## config.mk

```make
export PLATFORM = ihp-sg13g2
export DESIGN_NAME = alu_accum_core
export DESIGN_NICKNAME = d
export VERILOG_FILES = /design/src/rtl/alu_accum_core_pkg.sv /design/src/rtl/alu_accum_core_adder_subber.sv /design/src/rtl/alu_accum_core.sv
export SDC_FILE = /design/constraint.sdc
export NUM_CORES = 1
export LEC_CHECK = 0
export ABC_AREA = 1
export BUFFER_PORTS_ARGS = -buffer_cell sg13g2_buf_2
export CAP_MARGIN = 20
export CORE_MARGIN = 20
export CORE_UTILIZATION = 39
export CTS_CLUSTER_DIAMETER = 100
export DETAILED_ROUTE_END_ITERATION = 8
export GPL_ROUTABILITY_DRIVEN = 0
export PLACE_DENSITY = 0.68
export SYNTH_ARGS = -nofsm -noshare
export SYNTH_HDL_FRONTEND = slang
export SYNTH_SLANG_ARGS = --single-unit
```

## constraint.sdc

```tcl
create_clock -name clk -period 2.8 [get_ports clk]
set_input_delay 0.42 -clock clk [delete_from_list [all_inputs] [get_ports clk]]
set_output_delay 0.42 -clock clk [all_outputs]
set_load 0.01 [all_outputs]
```

## src/rtl/alu_accum_core_pkg.sv

```systemverilog
// Shared constants and types for the accumulator ALU: opcode encodings,
// default datapath width and the registered flag bundle.
package alu_accum_core_pkg;

  localparam int WIDTH_DEFAULT = 16;

  localparam logic [3:0] OP_AND   = 4'b0000;
  localparam logic [3:0] OP_ADD   = 4'b1000;
  localparam logic [3:0] OP_SUB   = 4'b1001;
  localparam logic [3:0] OP_CLEAR = 4'b1111;

  typedef struct packed {
    logic carry;
    logic overflow;
    logic error;
  } alu_flags_t;

  // ADD and SUB are the only opcodes that route through the adder and raise flags.
  function automatic logic is_arith(input logic [3:0] op);
    return (op == OP_ADD) || (op == OP_SUB);
  endfunction

endpackage

```

## src/rtl/alu_accum_core_adder_subber.sv

```systemverilog
// Shared WIDTH-bit adder/subtractor: subtraction is x + ~y + 1, so carry=1 means no borrow.
module adder_subber #(
  parameter int WIDTH = 16
) (
  input  logic [WIDTH-1:0] x,
  input  logic [WIDTH-1:0] y,
  input  logic             sub,
  output logic [WIDTH-1:0] sum,
  output logic             carry,
  output logic             overflow
);

  logic [WIDTH-1:0] y_eff_s;
  logic [WIDTH:0]   full_s;

  assign y_eff_s = sub ? ~y : y;
  assign full_s  = {1'b0, x} + {1'b0, y_eff_s} + {{WIDTH{1'b0}}, sub};
  assign sum     = full_s[WIDTH-1:0];
  assign carry   = full_s[WIDTH];
  // Signed overflow: like-signed effective operands producing a differently signed sum.
  assign overflow = (x[WIDTH-1] == y_eff_s[WIDTH-1]) && (full_s[WIDTH-1] != x[WIDTH-1]);

endmodule

```

## src/rtl/alu_accum_core.sv

```systemverilog
// Two-stage accumulator ALU: stage 1 captures operands/opcode, stage 2 registers
// the selected operation's value and flags. Unknown opcodes behave as CLEAR.
module alu_accum_core
  import alu_accum_core_pkg::*;
#(
  parameter int WIDTH = WIDTH_DEFAULT
) (
  input  logic             clk,
  input  logic             rst,
  input  logic [WIDTH-1:0] a,
  input  logic [WIDTH-1:0] b,
  input  logic [3:0]       opcode,
  output logic [WIDTH-1:0] result,
  output logic             carry,
  output logic             overflow,
  output logic             error
);

  logic [WIDTH-1:0] op_a;
  logic [WIDTH-1:0] op_b;
  logic [3:0]       op_code;

  logic [WIDTH-1:0] sum_s;
  logic             sum_carry_s;
  logic             sum_overflow_s;
  logic [WIDTH-1:0] value_s;
  alu_flags_t       flags_s;

  // Stage 1: operand/opcode capture; reset parks the opcode on CLEAR.
  always_ff @(posedge clk or posedge rst) begin
    if (rst) begin
      op_a    <= {WIDTH{1'b0}};
      op_b    <= {WIDTH{1'b0}};
      op_code <= OP_CLEAR;
    end else begin
      op_a    <= a;
      op_b    <= b;
      op_code <= opcode;
    end
  end

  adder_subber #(.WIDTH(WIDTH)) u_adder_subber (
    .x        (op_a),
    .y        (op_b),
    .sub      (op_code == OP_SUB),
    .sum      (sum_s),
    .carry    (sum_carry_s),
    .overflow (sum_overflow_s)
  );

  // Operation select: value and flags for the captured opcode.
  always_comb begin
    value_s = {WIDTH{1'b0}};
    flags_s = '{carry: 1'b0, overflow: 1'b0, error: 1'b0};
    case (op_code)
      OP_AND: begin
        value_s = op_a & op_b;
      end
      OP_ADD, OP_SUB: begin
        value_s          = sum_s;
        flags_s.carry    = sum_carry_s;
        flags_s.overflow = sum_overflow_s;
        flags_s.error    = sum_overflow_s && is_arith(op_code);
      end
      OP_CLEAR: begin
        value_s = {WIDTH{1'b0}};
      end
      default: begin
        value_s = {WIDTH{1'b0}};
      end
    endcase
  end

  // Stage 2: accumulator and flag registers.
  always_ff @(posedge clk or posedge rst) begin
    if (rst) begin
      result   <= {WIDTH{1'b0}};
      carry    <= 1'b0;
      overflow <= 1'b0;
      error    <= 1'b0;
    end else begin
      result   <= value_s;
      carry    <= flags_s.carry;
      overflow <= flags_s.overflow;
      error    <= flags_s.error;
    end
  end

endmodule

```

# Yosys cells after proc, flatten, opt, wreduce, memory -nomap -nowiden

Cells that the tools add are included.

Register bits: 55
RAM bits: 0
Bits in latches: 0
Logic and storage cells: 23
Memories: 0
Bits in read-only memories: 0
Output and inout port bits: 19
Bits of input ports: 38

Mux-type cells: 3
Div/mod/pow operators: 0
Multiply operators: 0
Bitwise logic cells: 2
Equal/unequal tests: 4
Add/sub/neg operators: 2
Shift-type cells: 0
$lt $le $gt $ge: 0
Reductions and logical operators: 5

Operator list:

| operator                                   | count |
|---|---|
| 16-bit case mux with 2 select lines        | 1 |
| 16-bit by 16-bit adder with 17-bit output  | 1 |
| 17-bit by 1-bit adder with 17-bit output   | 1 |
| 16-bit bitwise AND                         | 1 |
| 16-bit 2-to-1 mux                          | 1 |
| 16-bit inverter                            | 1 |
| 4-bit equality test, second input constant | 2 |
| 4-bit logical NOT                          | 1 |
| 3-bit 2-to-1 mux                           | 1 |
| 1-bit logical AND                          | 2 |
| 2-bit OR reduction                         | 1 |
| 1-bit equality test                        | 1 |
| 1-bit logical OR                           | 1 |
| 1-bit != test                              | 1 |

# Longest topological paths before layout

Gate-level depths: netlist of run 1.

Word-level depth: 8
Mapped depth: 26
Gate-level depth less buffers: 25

# Cells and area by module

Synthesis of run 1 repeated with hierarchy kept, for this count alone.

Cell total of the unflattened synthesis: 313
Area, all modules: 4,846.3 sq um

By module, submodules not included:

| module         | sequential area each (sq um) | times used | cells each | area an instance (sq um) |
|---|---|---|---|---|
| alu_accum_core | 2,645.4                      | 1          | 150        | 3,353.0 |
| adder_subber   | 0.0                          | 1          | 163        | 1,493.3 |

# Worst setup path before layout of run 1

OpenSTA, ideal clock, no wires.

Path type: reg2reg
Start point: register op_code[3]
End point: register carry
Setup time: 120 ps
Arrival: 1,909 ps
Buffers on the path: 1
Slack: 770 ps
Cell stages (with the launch flop): 26
Clock period less this slack: 2,030 ps
Cells stage by stage: dfrbpq_1 -> inv_2 -> nor2b_2 -> buf_8 -> nand2_2 -> xnor2_1 -> xnor2_1 -> o21ai_1 -> nand2_2 -> nand2_2 -> nand2_2 -> nand2_2 -> nand2_2 -> nand2_2 -> nand3_1 -> nand2_1 -> nand3_1 -> nand2_1 -> nand3_1 -> nand2_1 -> nand3_1 -> nand2_1 -> nand2_2 -> nand2_1 -> nand2_2 -> nor2_1

RTL lines:

| what                   | line                 | text |
|---|---|---|
| from (decl)            | alu_accum_core.sv:21 | `logic [3:0] op_code;` |
| from (signal assigned) | alu_accum_core.sv:38 | `op_code <= opcode;` |
| to (signal assigned)   | alu_accum_core.sv:83 | `carry <= flags_s.carry;` |
| to (decl)              | alu_accum_core.sv:14 | `output logic carry,` |

# Worst setup path in the final report of run 1

Start point: register op_code[3]
End point: register result[15]

Longest elaborated chain between the ends: 5
Elaborated cells between the ends (all ways): 8
Those cells by class: add/sub: 2; eq/ne: 2; mux: 2; reduce/logical: 2

Ends and longest elaborated chain:

| what                                      | line                                       | text |
|---|---|---|
| 4-bit equality test                       | alu_accum_core.sv:45, alu_accum_core.sv:55 |  |
| 16-bit 2-to-1 mux                         | alu_accum_core_adder_subber.sv:16          | `assign y_eff_s = sub ? ~y : y;` |
| 16-bit by 16-bit adder with 17-bit output | alu_accum_core_adder_subber.sv:17          | `assign full_s = {1'b0, x} + {1'b0, y_eff_s} + {{WIDTH{1'b0}}, sub};` |
| 17-bit by 1-bit adder with 17-bit output  | alu_accum_core_adder_subber.sv:17          |  |
| 16-bit case mux with 2 select lines (*)   | alu_accum_core.sv:55                       | `case (op_code)` |
| via value_s[15]                           | alu_accum_core.sv:26                       | `logic [WIDTH-1:0] value_s;` |
| to (signal assigned)                      | alu_accum_core.sv:77                       | `result <= {WIDTH{1'b0}};` |
| to (signal assigned)                      | alu_accum_core.sv:82                       | `result <= value_s;` |
| to (decl)                                 | alu_accum_core.sv:13                       | `output logic [WIDTH-1:0] result,` |

The timed path passes the listed nets; every way through them passes the cells marked *.

==> results.sh, run 1 <==
export IMPL_clockRootBuffer="buf_4"
export IMPL_num_rows=27
export IMPL_ctsHtreeMaxLevel=3
export IMPL_drtIter0Drc=86
export IMPL_drive_above_1_share_pct=23.6
export IMPL_power_share_switching_pct=16.1
export IMPL_regToRegStartpoint="op_code[3]"
export IMPL_wl_per_cell_microns=20.6
export IMPL_clkPwrFrac_pct=18.3
export IMPL_arrival_ps=2410
export IMPL_relSlewSlack_pct=90.2
export IMPL_fin_crit_ps=2300
export IMPL_finClkSkew_ps=5.01
export IMPL_hold_path_cell_count=1
export IMPL_grt_first_pass_wirelength_microns=10900
export IMPL_ys_top_cells_by_area="dfrbpq_1, nand2_1, nand3_1, nor2_1, xor2_1"
export IMPL_netlist_area_sq_mm=0.00437
export IMPL_worstSetupPathType="reg -> reg"
export IMPL_cts_tree="built"
export IMPL_cts_buffers_inserted=9
export IMPL_cts_resized=0
export IMPL_hold_buffers=0
export IMPL_grtUsageTotal_pct=4.60
export IMPL_hold_viol_final=0
export IMPL_maxCapViolCount=0
export IMPL_p_int_uw=1240
export IMPL_combPwrFrac_pct=9.0
export IMPL_setup_slack_ps=497
export IMPL_cpPeakStageDelay_ps=190
export IMPL_drt_total_wl_microns=6810
export IMPL_avgSynthCellArea_sq_um=17.2
export IMPL_num_tap_cells=0
export IMPL_min_period_over_period_pct=82.2
export IMPL_syn_nets=292
export IMPL_cp_num_cells=26
export IMPL_synth_flop_cell="dfrbpq_1"
export IMPL_grt_overflow=0
export IMPL_critPathMaxFanout=6
export IMPL_syn_to_final_growth_pct=15.9
export IMPL_drv_slew=0
export IMPL_cp_end_kind="flip-flop"
export IMPL_fillCellCount=638
export IMPL_r2r_end="result[15]"
export IMPL_cts_setup_buffers=0
export IMPL_status="finished, final reports clean"
export IMPL_grt_pass1_vias=1836
export IMPL_path_delay_family="simple AND/OR/NAND/NOR gates"
export IMPL_start_util_pct=40.6
export IMPL_p_switching_uw=238
export IMPL_tightest_slew_ps=247
export IMPL_antenna_found_initial=0
export IMPL_clk_pin_slew_ps=50
export IMPL_cp_required_ps=2910
export IMPL_min_from="b[7]"
export IMPL_core_area_sq_mm=0.0108
export IMPL_synth_seq_cells=54
export IMPL_drc=0
export IMPL_first_pass_iters=4
export IMPL_ys_top_cells_by_count="dfrbpq_1, nand2_1, nand3_1, nor2_1, inv_1"
export IMPL_cts_sinks=54
export IMPL_die_h_microns=146
export IMPL_detail_route_antenna_nets=0
export IMPL_routed_via_count=1744
export IMPL_drv_fanout=0
export IMPL_cp_start_kind="flip-flop"
export IMPL_grt_setup_unrepaired="no"
export IMPL_avgViaCountPerCell=5.28
export IMPL_ioPinCount=57
export IMPL_yosysWarnings=1
export IMPL_postSynthCellCount=254
export IMPL_dp_hpwl_microns=5610
export IMPL_power_density_mw_per_mm2=292
export IMPL_hold_end="op_b[7]"
export IMPL_post_place_ws_ps=538
export IMPL_ir_drop_uv=3600
export IMPL_yosysTopAreaCellShare_pct=60.5
export IMPL_clock_latency_ps=230
export IMPL_cp_common_cell="nand2_2"
export IMPL_rrSetupSlack_ps=500
export IMPL_synth_most_common_cell="dfrbpq_1"
export IMPL_p_seq_share_pct=72.7
export IMPL_yosys_area_top_type="dfrbpq_1"
export IMPL_die_area_sq_mm=0.0213
export IMPL_num_nets_final=368
export IMPL_min_delay_path_class="in -> reg"
export IMPL_fmax_mhz=434
export IMPL_grt_max_degree=9
export IMPL_io_buffer_count=56
export IMPL_critPathSlowestCell="dfrbpq_1"
export IMPL_reg2reg_depth=26
export IMPL_path_buf_inv=2
export IMPL_clk_path_buf_depth=2
export IMPL_die_width_microns=146
export IMPL_yosysUniqueCellTypes=19
export IMPL_n_antenna_cell=0
export IMPL_yosysSeqAreaShare_pct=60.5
export IMPL_p_leak_uw=0.382
export IMPL_setup_tns_ps=0
export IMPL_setup_viol=0
-- power groups by stage --
stage / sequential [uW] / clock (uW) / combinational, uW
after CTS: 1080 / 281 / 134
after detailed placement: 1090 / 0 / 133
after floorplan: 1090 / 0 / 87.0
after global placement: 1090 / 0 / 132
after global routing: 1080 / 308 / 149
final: 1080 / 271 / 133
-- cells in the final DEF (no fill, tap or decap), drive strengths merged --
master / instances
nand2b: 2
xor2: 13
xnor2: 4
inv: 27
nand3: 29
dfrbpq: 54
nor2: 27
a21oi: 12
nor3: 1
o21ai: 18
nand2: 53
nor2b: 11
buf: 79
-- metrics by stage --
stage	hold WS [ps]	power [uW]	area (sq um)	cells	util [%]
after CTS	256	1490	5070	330	47.0
after floorplan	274	1180	4370	254	-
final	271	1480	5070	330	47.0
after global placement	294	1220	4930	319	45.7
after detailed placement	293	1220	4930	319	45.7
after global routing	238	1530	5070	330	47.0
-- flip-flops by register name, summed over array words and instances (netlist names) --
name,count
error,1
result,16
op_a,16
carry,1
op_code,4
op_b,16
-- logic make-up after synthesis --
logic type / count (synthesis) / synth area share [%]
compound gates: 30 / 6.35
xor+xnor: 17 / 5.64
buf+inv: 30 / 4.40
flops: 54 / 60.5
simple gates: 123 / 23.1
-- layout make-up --
class	instances	area, sq um	area share [%]
Timing Repair Buffer	70	610	12.0
Sequential cell	54	2650	52.2
Clock buffer	9	131	2.58
Inverter	25	138	2.72
Multi-Input combinational cell	170	1530	30.3
Clock inverter	2	10.9	0.215
-- metal layers --
| layer | up-vias | GRT usage, % | wire length, microns |
|---|---|---|---|
| Metal1 | 1003 | - | - |
| Metal2 | 727 | 11.4 | 3860 |
| Metal3 | 14 | 7.46 | 2890 |
| Metal4 | 0 | 0 | 57 |
| Metal5 | - | 0 | 0 |
-- worst max-delay path by stage --
stage | startpoint | to | slack [ps]
after CTS | op_code[3] | result[15] | 510
final | op_code[3] | result[15] | 500
after global placement | op_code[3] | error | 650
after global routing | op_code[3] | result[15] | 230
after floorplan | op_code[3] | carry | 770
after detailed placement | op_code[3] | error | 540
No activity file was read; power rests on OpenSTA's default activity.
==> run 2, diff against run 1 <==
--- a/config.mk
+++ b/config.mk
@@ -13,7 +13,7 @@
 export CTS_CLUSTER_DIAMETER = 100
 export DETAILED_ROUTE_END_ITERATION = 8
 export GPL_ROUTABILITY_DRIVEN = 0
-export PLACE_DENSITY = 0.68
+export PLACE_DENSITY = 0.71
 export SYNTH_ARGS = -nofsm -noshare
 export SYNTH_HDL_FRONTEND = slang
 export SYNTH_SLANG_ARGS = --single-unit
==> constraint.sdc (replaced) <==
create_clock -name clk -period 2.11 [get_ports clk]
set_input_delay 0.3165 -clock clk [delete_from_list [all_inputs] [get_ports clk]]
set_output_delay 0.3165 -clock clk [all_outputs]
set_load 0.01 [all_outputs]
==> run 2 against run 1 <==
Net effect:
- the flow now finishes with violations (negative setup slack)
- routed wire length increased by 14%
- sequential share of layout area decreased by 3.3 points
- setup slack got worse by 580 ps
- register-to-register slack got worse by 580 ps
- combinational power increased by 65%
- global-route usage increased by 0.42 points
==> results.sh, run 2 (same netlist as run 1, synthesis figures left out) <==
export IMPL_status="finished with violations"
export IMPL_violations="negative setup slack"
export IMPL_die_width_microns=146
export IMPL_p_leak_uw=0.362
export IMPL_routed_via_count=1967
export IMPL_critPathMaxFanout=4
export IMPL_num_rows=27
export IMPL_fin_crit_ps=2190
export IMPL_timing_hold_ws_ps=166
export IMPL_design_area_sq_mm=0.00541
export IMPL_grt_first_pass_wirelength_microns=11900
export IMPL_place_area_sq_mm=0.00497
export IMPL_min_period_over_period_pct=104
export IMPL_final_common_cell="buf_2"
export IMPL_cts_sinks=54
export IMPL_cp_end_kind="flip-flop"
export IMPL_tightest_slew_ps=261
export IMPL_clk_path_buf_depth=2
export IMPL_routed_top_layer="Metal4"
export IMPL_ioPinCount=57
export IMPL_num_nets_final=407
export IMPL_first_pass_iters=5
export IMPL_n_antenna_cell=0
export IMPL_cts_buffers_inserted=9
export IMPL_grt_overflow=0
export IMPL_cp_start_kind="flip-flop"
export IMPL_clockRootBuffer="buf_4"
export IMPL_relSlewSlack_pct=89.6
export IMPL_drv_fanout=0
export IMPL_wl_per_cell_microns=21.1
export IMPL_metal3_length_microns=3010
export IMPL_hold_viol_final=0
export IMPL_detail_route_antenna_nets=0
export IMPL_wirelength_metal2_microns=4560
export IMPL_fmax_mhz=456
export IMPL_regToRegStartpoint="op_code[3]"
export IMPL_cp_required_ps=2220
export IMPL_maxCapViolCount=0
export IMPL_drtIter0Drc=109
export IMPL_crit_start="op_code[3]"
export IMPL_finClkSkew_ps=2.68
export IMPL_min_from="a[1]"
export IMPL_drc=0
export IMPL_grt_pass1_vias=1959
export IMPL_grt_max_degree=9
export IMPL_start_util_pct=40.6
export IMPL_drv_slew=0
export IMPL_clock_latency_ps=230
export IMPL_drt_total_wl_microns=7770
export IMPL_dp_hpwl_microns=5850
export IMPL_grt_setup_unrepaired="yes"
export IMPL_avgViaCountPerCell=5.33
export IMPL_min_delay_path_class="in -> reg"
export IMPL_syn_to_final_growth_pct=23.7
export IMPL_die_area_sq_mm=0.0213
export IMPL_core_area_sq_mm=0.0108
export IMPL_wl_metal4_microns=201
export IMPL_io_buffer_count=56
export IMPL_post_place_ws_ps=-67.7
export IMPL_setup_slack_ps=-82.3
export IMPL_worstSetupPathType="reg -> reg"
export IMPL_most_common_layout_cells="buf_2, dfrbpq_1, buf_1"
export IMPL_arrival_ps=2300
export IMPL_power_density_mw_per_mm2=371
export IMPL_die_h_microns=146
export IMPL_clk_pin_slew_ps=50
export IMPL_drive_above_1_share_pct=24.1
export IMPL_setup_viol=7
export IMPL_cts_tree="built"
export IMPL_num_tap_cells=0
export IMPL_ctsHtreeMaxLevel=3
export IMPL_grtUsageTotal_pct=5.02
export IMPL_reg_top3="op_a x16, op_b x16, result x16"
export IMPL_antenna_found_initial=0
export IMPL_ir_drop_uv=4240
[run 2: changes by cell type in the layout (fill, tap and decap cells not counted)]
cell / delta
a21oi_2: +1
buf_8: +1
nand2_1: -5
nor2_2: +2
a21oi_1: -1
buf_4: +1
nand2_2: +5
nor2_1: -2
buf_1: +36
buf_2: +1
[run 2: where the power goes]
group	switching (uW)	internal (uW)
logic	119	100
registers	16.2	1410
clock network	196	160
[run 2: what timing repair did]
| item | in CTS | in global routing |
|---|---|---|
| pin swaps | 7 | 10 |
| hold buffers | 0 | 0 |
| endpoints found under the setup margin | 4 | 8 |
| setup buffers | 26 | 9 |
| resized for setup | 4 | 7 |
[run 2: cell type report]
cell class / instances / area (sq um)
clock buffers: 9 / 131
clock inverters: 2 / 10.9
fillers: 633 / 5370
inverters: 25 / 138
multi-input cells: 170 / 1570
flip-flops and latches: 54 / 2650
repair buffers: 109 / 918
[run 2: stage by stage]
stage	cells	setup TNS, ps	utilization (%)	total power (uW)
after floorplan	254	0	-	1560
after global placement	324	0	46.1	1620
after detailed placement	324	-193	46.1	1630
after CTS	361	0	49.3	2000
after global routing	369	-2080	50.2	2080
final	369	-460	50.2	2000
[run 2: worst paths after layout]
check                             end  slack (ps)  cells past startpoint
max in group asynchronous     op_b[1]        1160                      4
min                           op_a[1]         170                      1
max reg2reg                result[14]         -80                     22
max                        result[14]         -80                     22
min reg2reg                result[10]         300                      2
min in group asynchronous  result[11]         450                      2
[run 2: critical path: stages, from the launching register on]
cell and delay [ps]:
dfrbpq_1 180, inv_2 30, nor2b_2 120, nand2_2 100
xnor2_1 140, xnor2_1 130, o21ai_1 150, nand2_2 80
nand2_2 50, nand2_2 70, buf_1 80, nand3_1 50
nand3_1 100, nand2_1 70, nand3_1 90, nand2_1 60
nand3_1 120, nand2_1 80, nand3_1 130, nand2_2 60
nand3_1 70, nand2_1 50, o21ai_1 80
[run 2: routing by layer]
layer / global-route usage, % / vias to the layer above
Metal5: 0 / -
Metal4: 0 / 0
Metal3: 7.38 / 42
Metal2: 13.5 / 841
Metal1: - / 1084
==> run 3, diff against run 2 <==
--- a/config.mk
+++ b/config.mk
@@ -8,6 +8,7 @@
 export ABC_AREA = 1
 export BUFFER_PORTS_ARGS = -buffer_cell sg13g2_buf_2
 export CAP_MARGIN = 20
+export CORE_ASPECT_RATIO = 1.4
 export CORE_MARGIN = 20
 export CORE_UTILIZATION = 39
 export CTS_CLUSTER_DIAMETER = 100
==> run 3 against run 2 <==
Net effect:
- the flow still finishes with violations (negative setup slack)
- final cell count grew 2.4%
- combinational power shrank 2%
- via count rose by 2.2%
- critical path depth rose by 2
- register-to-register slack hardly changed
- sequential share of layout area fell by 0.44 points
- final area up 0.91%
- setup slack worse by 6.2 ps
- count of clock-buffer cells in the layout did not move
- clock skew is 1.6 ps higher
- largest power group unchanged
- highest routed layer unchanged
==> results.sh, run 3 (same netlist as run 1, synthesis figures left out) <==
export IMPL_regToRegStartpoint="op_code[3]"
export IMPL_relSlewSlack_pct=85.0
export IMPL_wl_per_cell_microns=21.9
export IMPL_drtIter0Drc=125
export IMPL_first_pass_iters=4
export IMPL_place_area_sq_mm=0.00495
export IMPL_min_period_over_period_pct=104
export IMPL_io_buffer_count=56
export IMPL_hold_viol_final=0
export IMPL_p_seq_share_pct=71.2
export IMPL_worstSetupPathType="reg -> reg"
export IMPL_die_h_microns=165
export IMPL_clock_latency_ps=230
export IMPL_syn_to_final_growth_pct=24.8
export IMPL_violations="negative setup slack"
export IMPL_min_delay_path_class="in -> reg"
export IMPL_reg_top3="op_a x16, op_b x16, result x16"
export IMPL_clockRootBuffer="buf_4"
export IMPL_maxCapViolCount=0
export IMPL_status="finished with violations"
export IMPL_p_switching_uw=337
export IMPL_most_common_layout_cells="buf_2, buf_1, dfrbpq_1"
export IMPL_detail_route_antenna_nets=0
export IMPL_ctsHtreeMaxLevel=3
export IMPL_fin_crit_ps=2200
export IMPL_die_width_microns=129
export IMPL_design_area_sq_mm=0.00546
export IMPL_tightest_slew_ps=376
export IMPL_num_rows=32
export IMPL_ir_drop_uv=2960
export IMPL_grt_setup_unrepaired="yes"
export IMPL_cts_sinks=54
export IMPL_finClkSkew_ps=4.30
export IMPL_setup_viol=4
export IMPL_critPathSlowestCell="xor2_1"
export IMPL_fin_cells=378
export IMPL_drive_above_1_share_pct=23.8
export IMPL_grt_pass1_vias=2006
export IMPL_n_antenna_cell=0
export IMPL_grt_max_degree=9
export IMPL_num_nets_final=416
export IMPL_power_share_switching_pct=16.8
export IMPL_cpPeakStageDelay_ps=190
export IMPL_cp_required_ps=2220
export IMPL_timing_hold_ws_ps=168
export IMPL_setup_slack_ps=-88.5
export IMPL_avgViaCountPerCell=5.32
export IMPL_drt_total_wl_microns=8290
export IMPL_ioPinCount=57
export IMPL_fmax_mhz=455
export IMPL_grt_overflow=0
export IMPL_r2r_end="error"
export IMPL_rrSetupSlack_ps=-90
export IMPL_routed_via_count=2010
export IMPL_drc=0
export IMPL_cts_buffers_inserted=9
export IMPL_reg2reg_depth=24
export IMPL_critPathMaxFanout=5
export IMPL_hold_buffers=0
export IMPL_drv_slew=0
export IMPL_cts_tree="built"
export IMPL_dp_hpwl_microns=5950
export IMPL_combPwrFrac_pct=10.8
export IMPL_dp_cells=322
export IMPL_p_leak_uw=0.359
export IMPL_num_tap_cells=0
export IMPL_crit_chain="inv_2 -> nor2b_2 -> nand2_2 -> buf_1 -> xnor2_1 -> xor2_1 -> nand2_2 -> nand2_2 -> nand2_2 -> nand2_2 -> nand2_2 -> nand2_2 -> nand3_1 -> nand2_2 -> nand3_1 -> nand2_2 -> nand3_1 -> nand2_1 -> nand3_1 -> nand2_2 -> nand2_2 -> nand2_2 -> nand2_2 -> nor2_2"
export IMPL_clk_pin_slew_ps=50
export IMPL_clkPwrFrac_pct=18.0
export IMPL_grtUsageTotal_pct=5.69
export IMPL_p_int_uw=1670
export IMPL_power_density_mw_per_mm2=367
export IMPL_cp_start_kind="flip-flop"
export IMPL_cp_common_cell="nand2_2"
export IMPL_drv_fanout=0
export IMPL_cp_end_kind="flip-flop"
export IMPL_fillCellCount=646
export IMPL_endpoint="error"
export IMPL_die_area_sq_mm=0.0214
export IMPL_crit_start="op_code[3]"
export IMPL_grt_first_pass_wirelength_microns=12900
export IMPL_core_area_sq_mm=0.0108
export IMPL_clk_path_buf_depth=2
export IMPL_start_util_pct=40.5
export IMPL_antenna_found_initial=0
export IMPL_setup_tns_ps=-254
export IMPL_arrival_ps=2310
## run 3: how the worst min path moves through the flow
stage	start	end	cells past startpoint
floorplan	op_a[1]	result[1]	2
global placement	op_a[9]	result[9]	2
finish	a[14]	op_a[14]	1
global route	b[12]	op_b[12]	1
detailed placement	op_a[10]	result[10]	2
CTS	b[12]	op_b[12]	1
## run 3: critical path, delay by kind of cell, from the launching register on
| kind | cells | cell delay (ps) |
|---|---|---|
| flip-flops | 1 | 180 |
| buffers and inverters | 2 | 130 |
| AND/OR/NAND/NOR | 20 | 1500 |
| XOR/XNOR | 2 | 300 |
## run 3: metal layers
layer	GRT usage (%)	routed length [microns]	up-vias
Metal5	0	0	-
Metal4	0.557	234	0
Metal3	6.65	2660	39
Metal2	16.9	5390	873
Metal1	-	-	1098
## run 3: what timing repair did
action | 4_1_cts | 5_1_grt
resized for setup | 1 | 10
endpoints found under the setup margin | 4 | 14
pin swaps | 5 | 6
setup buffers | 49 | 13
gates cloned | 0 | 0
## run 3: cell type report
cell class / instances / area (sq um) / share of cell area (%)
inverter: 25 / 138 / 2.53
clock buffer: 9 / 131 / 2.39
sequential: 54 / 2650 / 48.5
multi-input combinational: 170 / 1570 / 28.8
clock inverter: 2 / 10.9 / 0.199
timing repair buffer: 118 / 963 / 17.7
## run 3: metrics by stage
| step | power, uW | setup slack [ps] | utilization [%] |
|---|---|---|---|
| after floorplan | 1560 | 80.3 | - |
| after global placement | 1620 | 35.9 | 45.9 |
| after detailed placement | 1620 | -76.3 | 45.9 |
| after CTS | 2000 | -3.29 | 50.4 |
| after global routing | 2080 | -239 | 50.5 |
| final | 2000 | -88.5 | 50.5 |
## run 3: power groups by stage
stage	Sequential, uW	Clock, uW	Combinational [uW]
6_report	1430	361	216
5_1_grt	1430	408	239
4_1_cts	1430	375	199
3_5_place_dp	1440	0	181
3_3_place_gp	1440	0	176
2_1_floorplan	1450	0	115
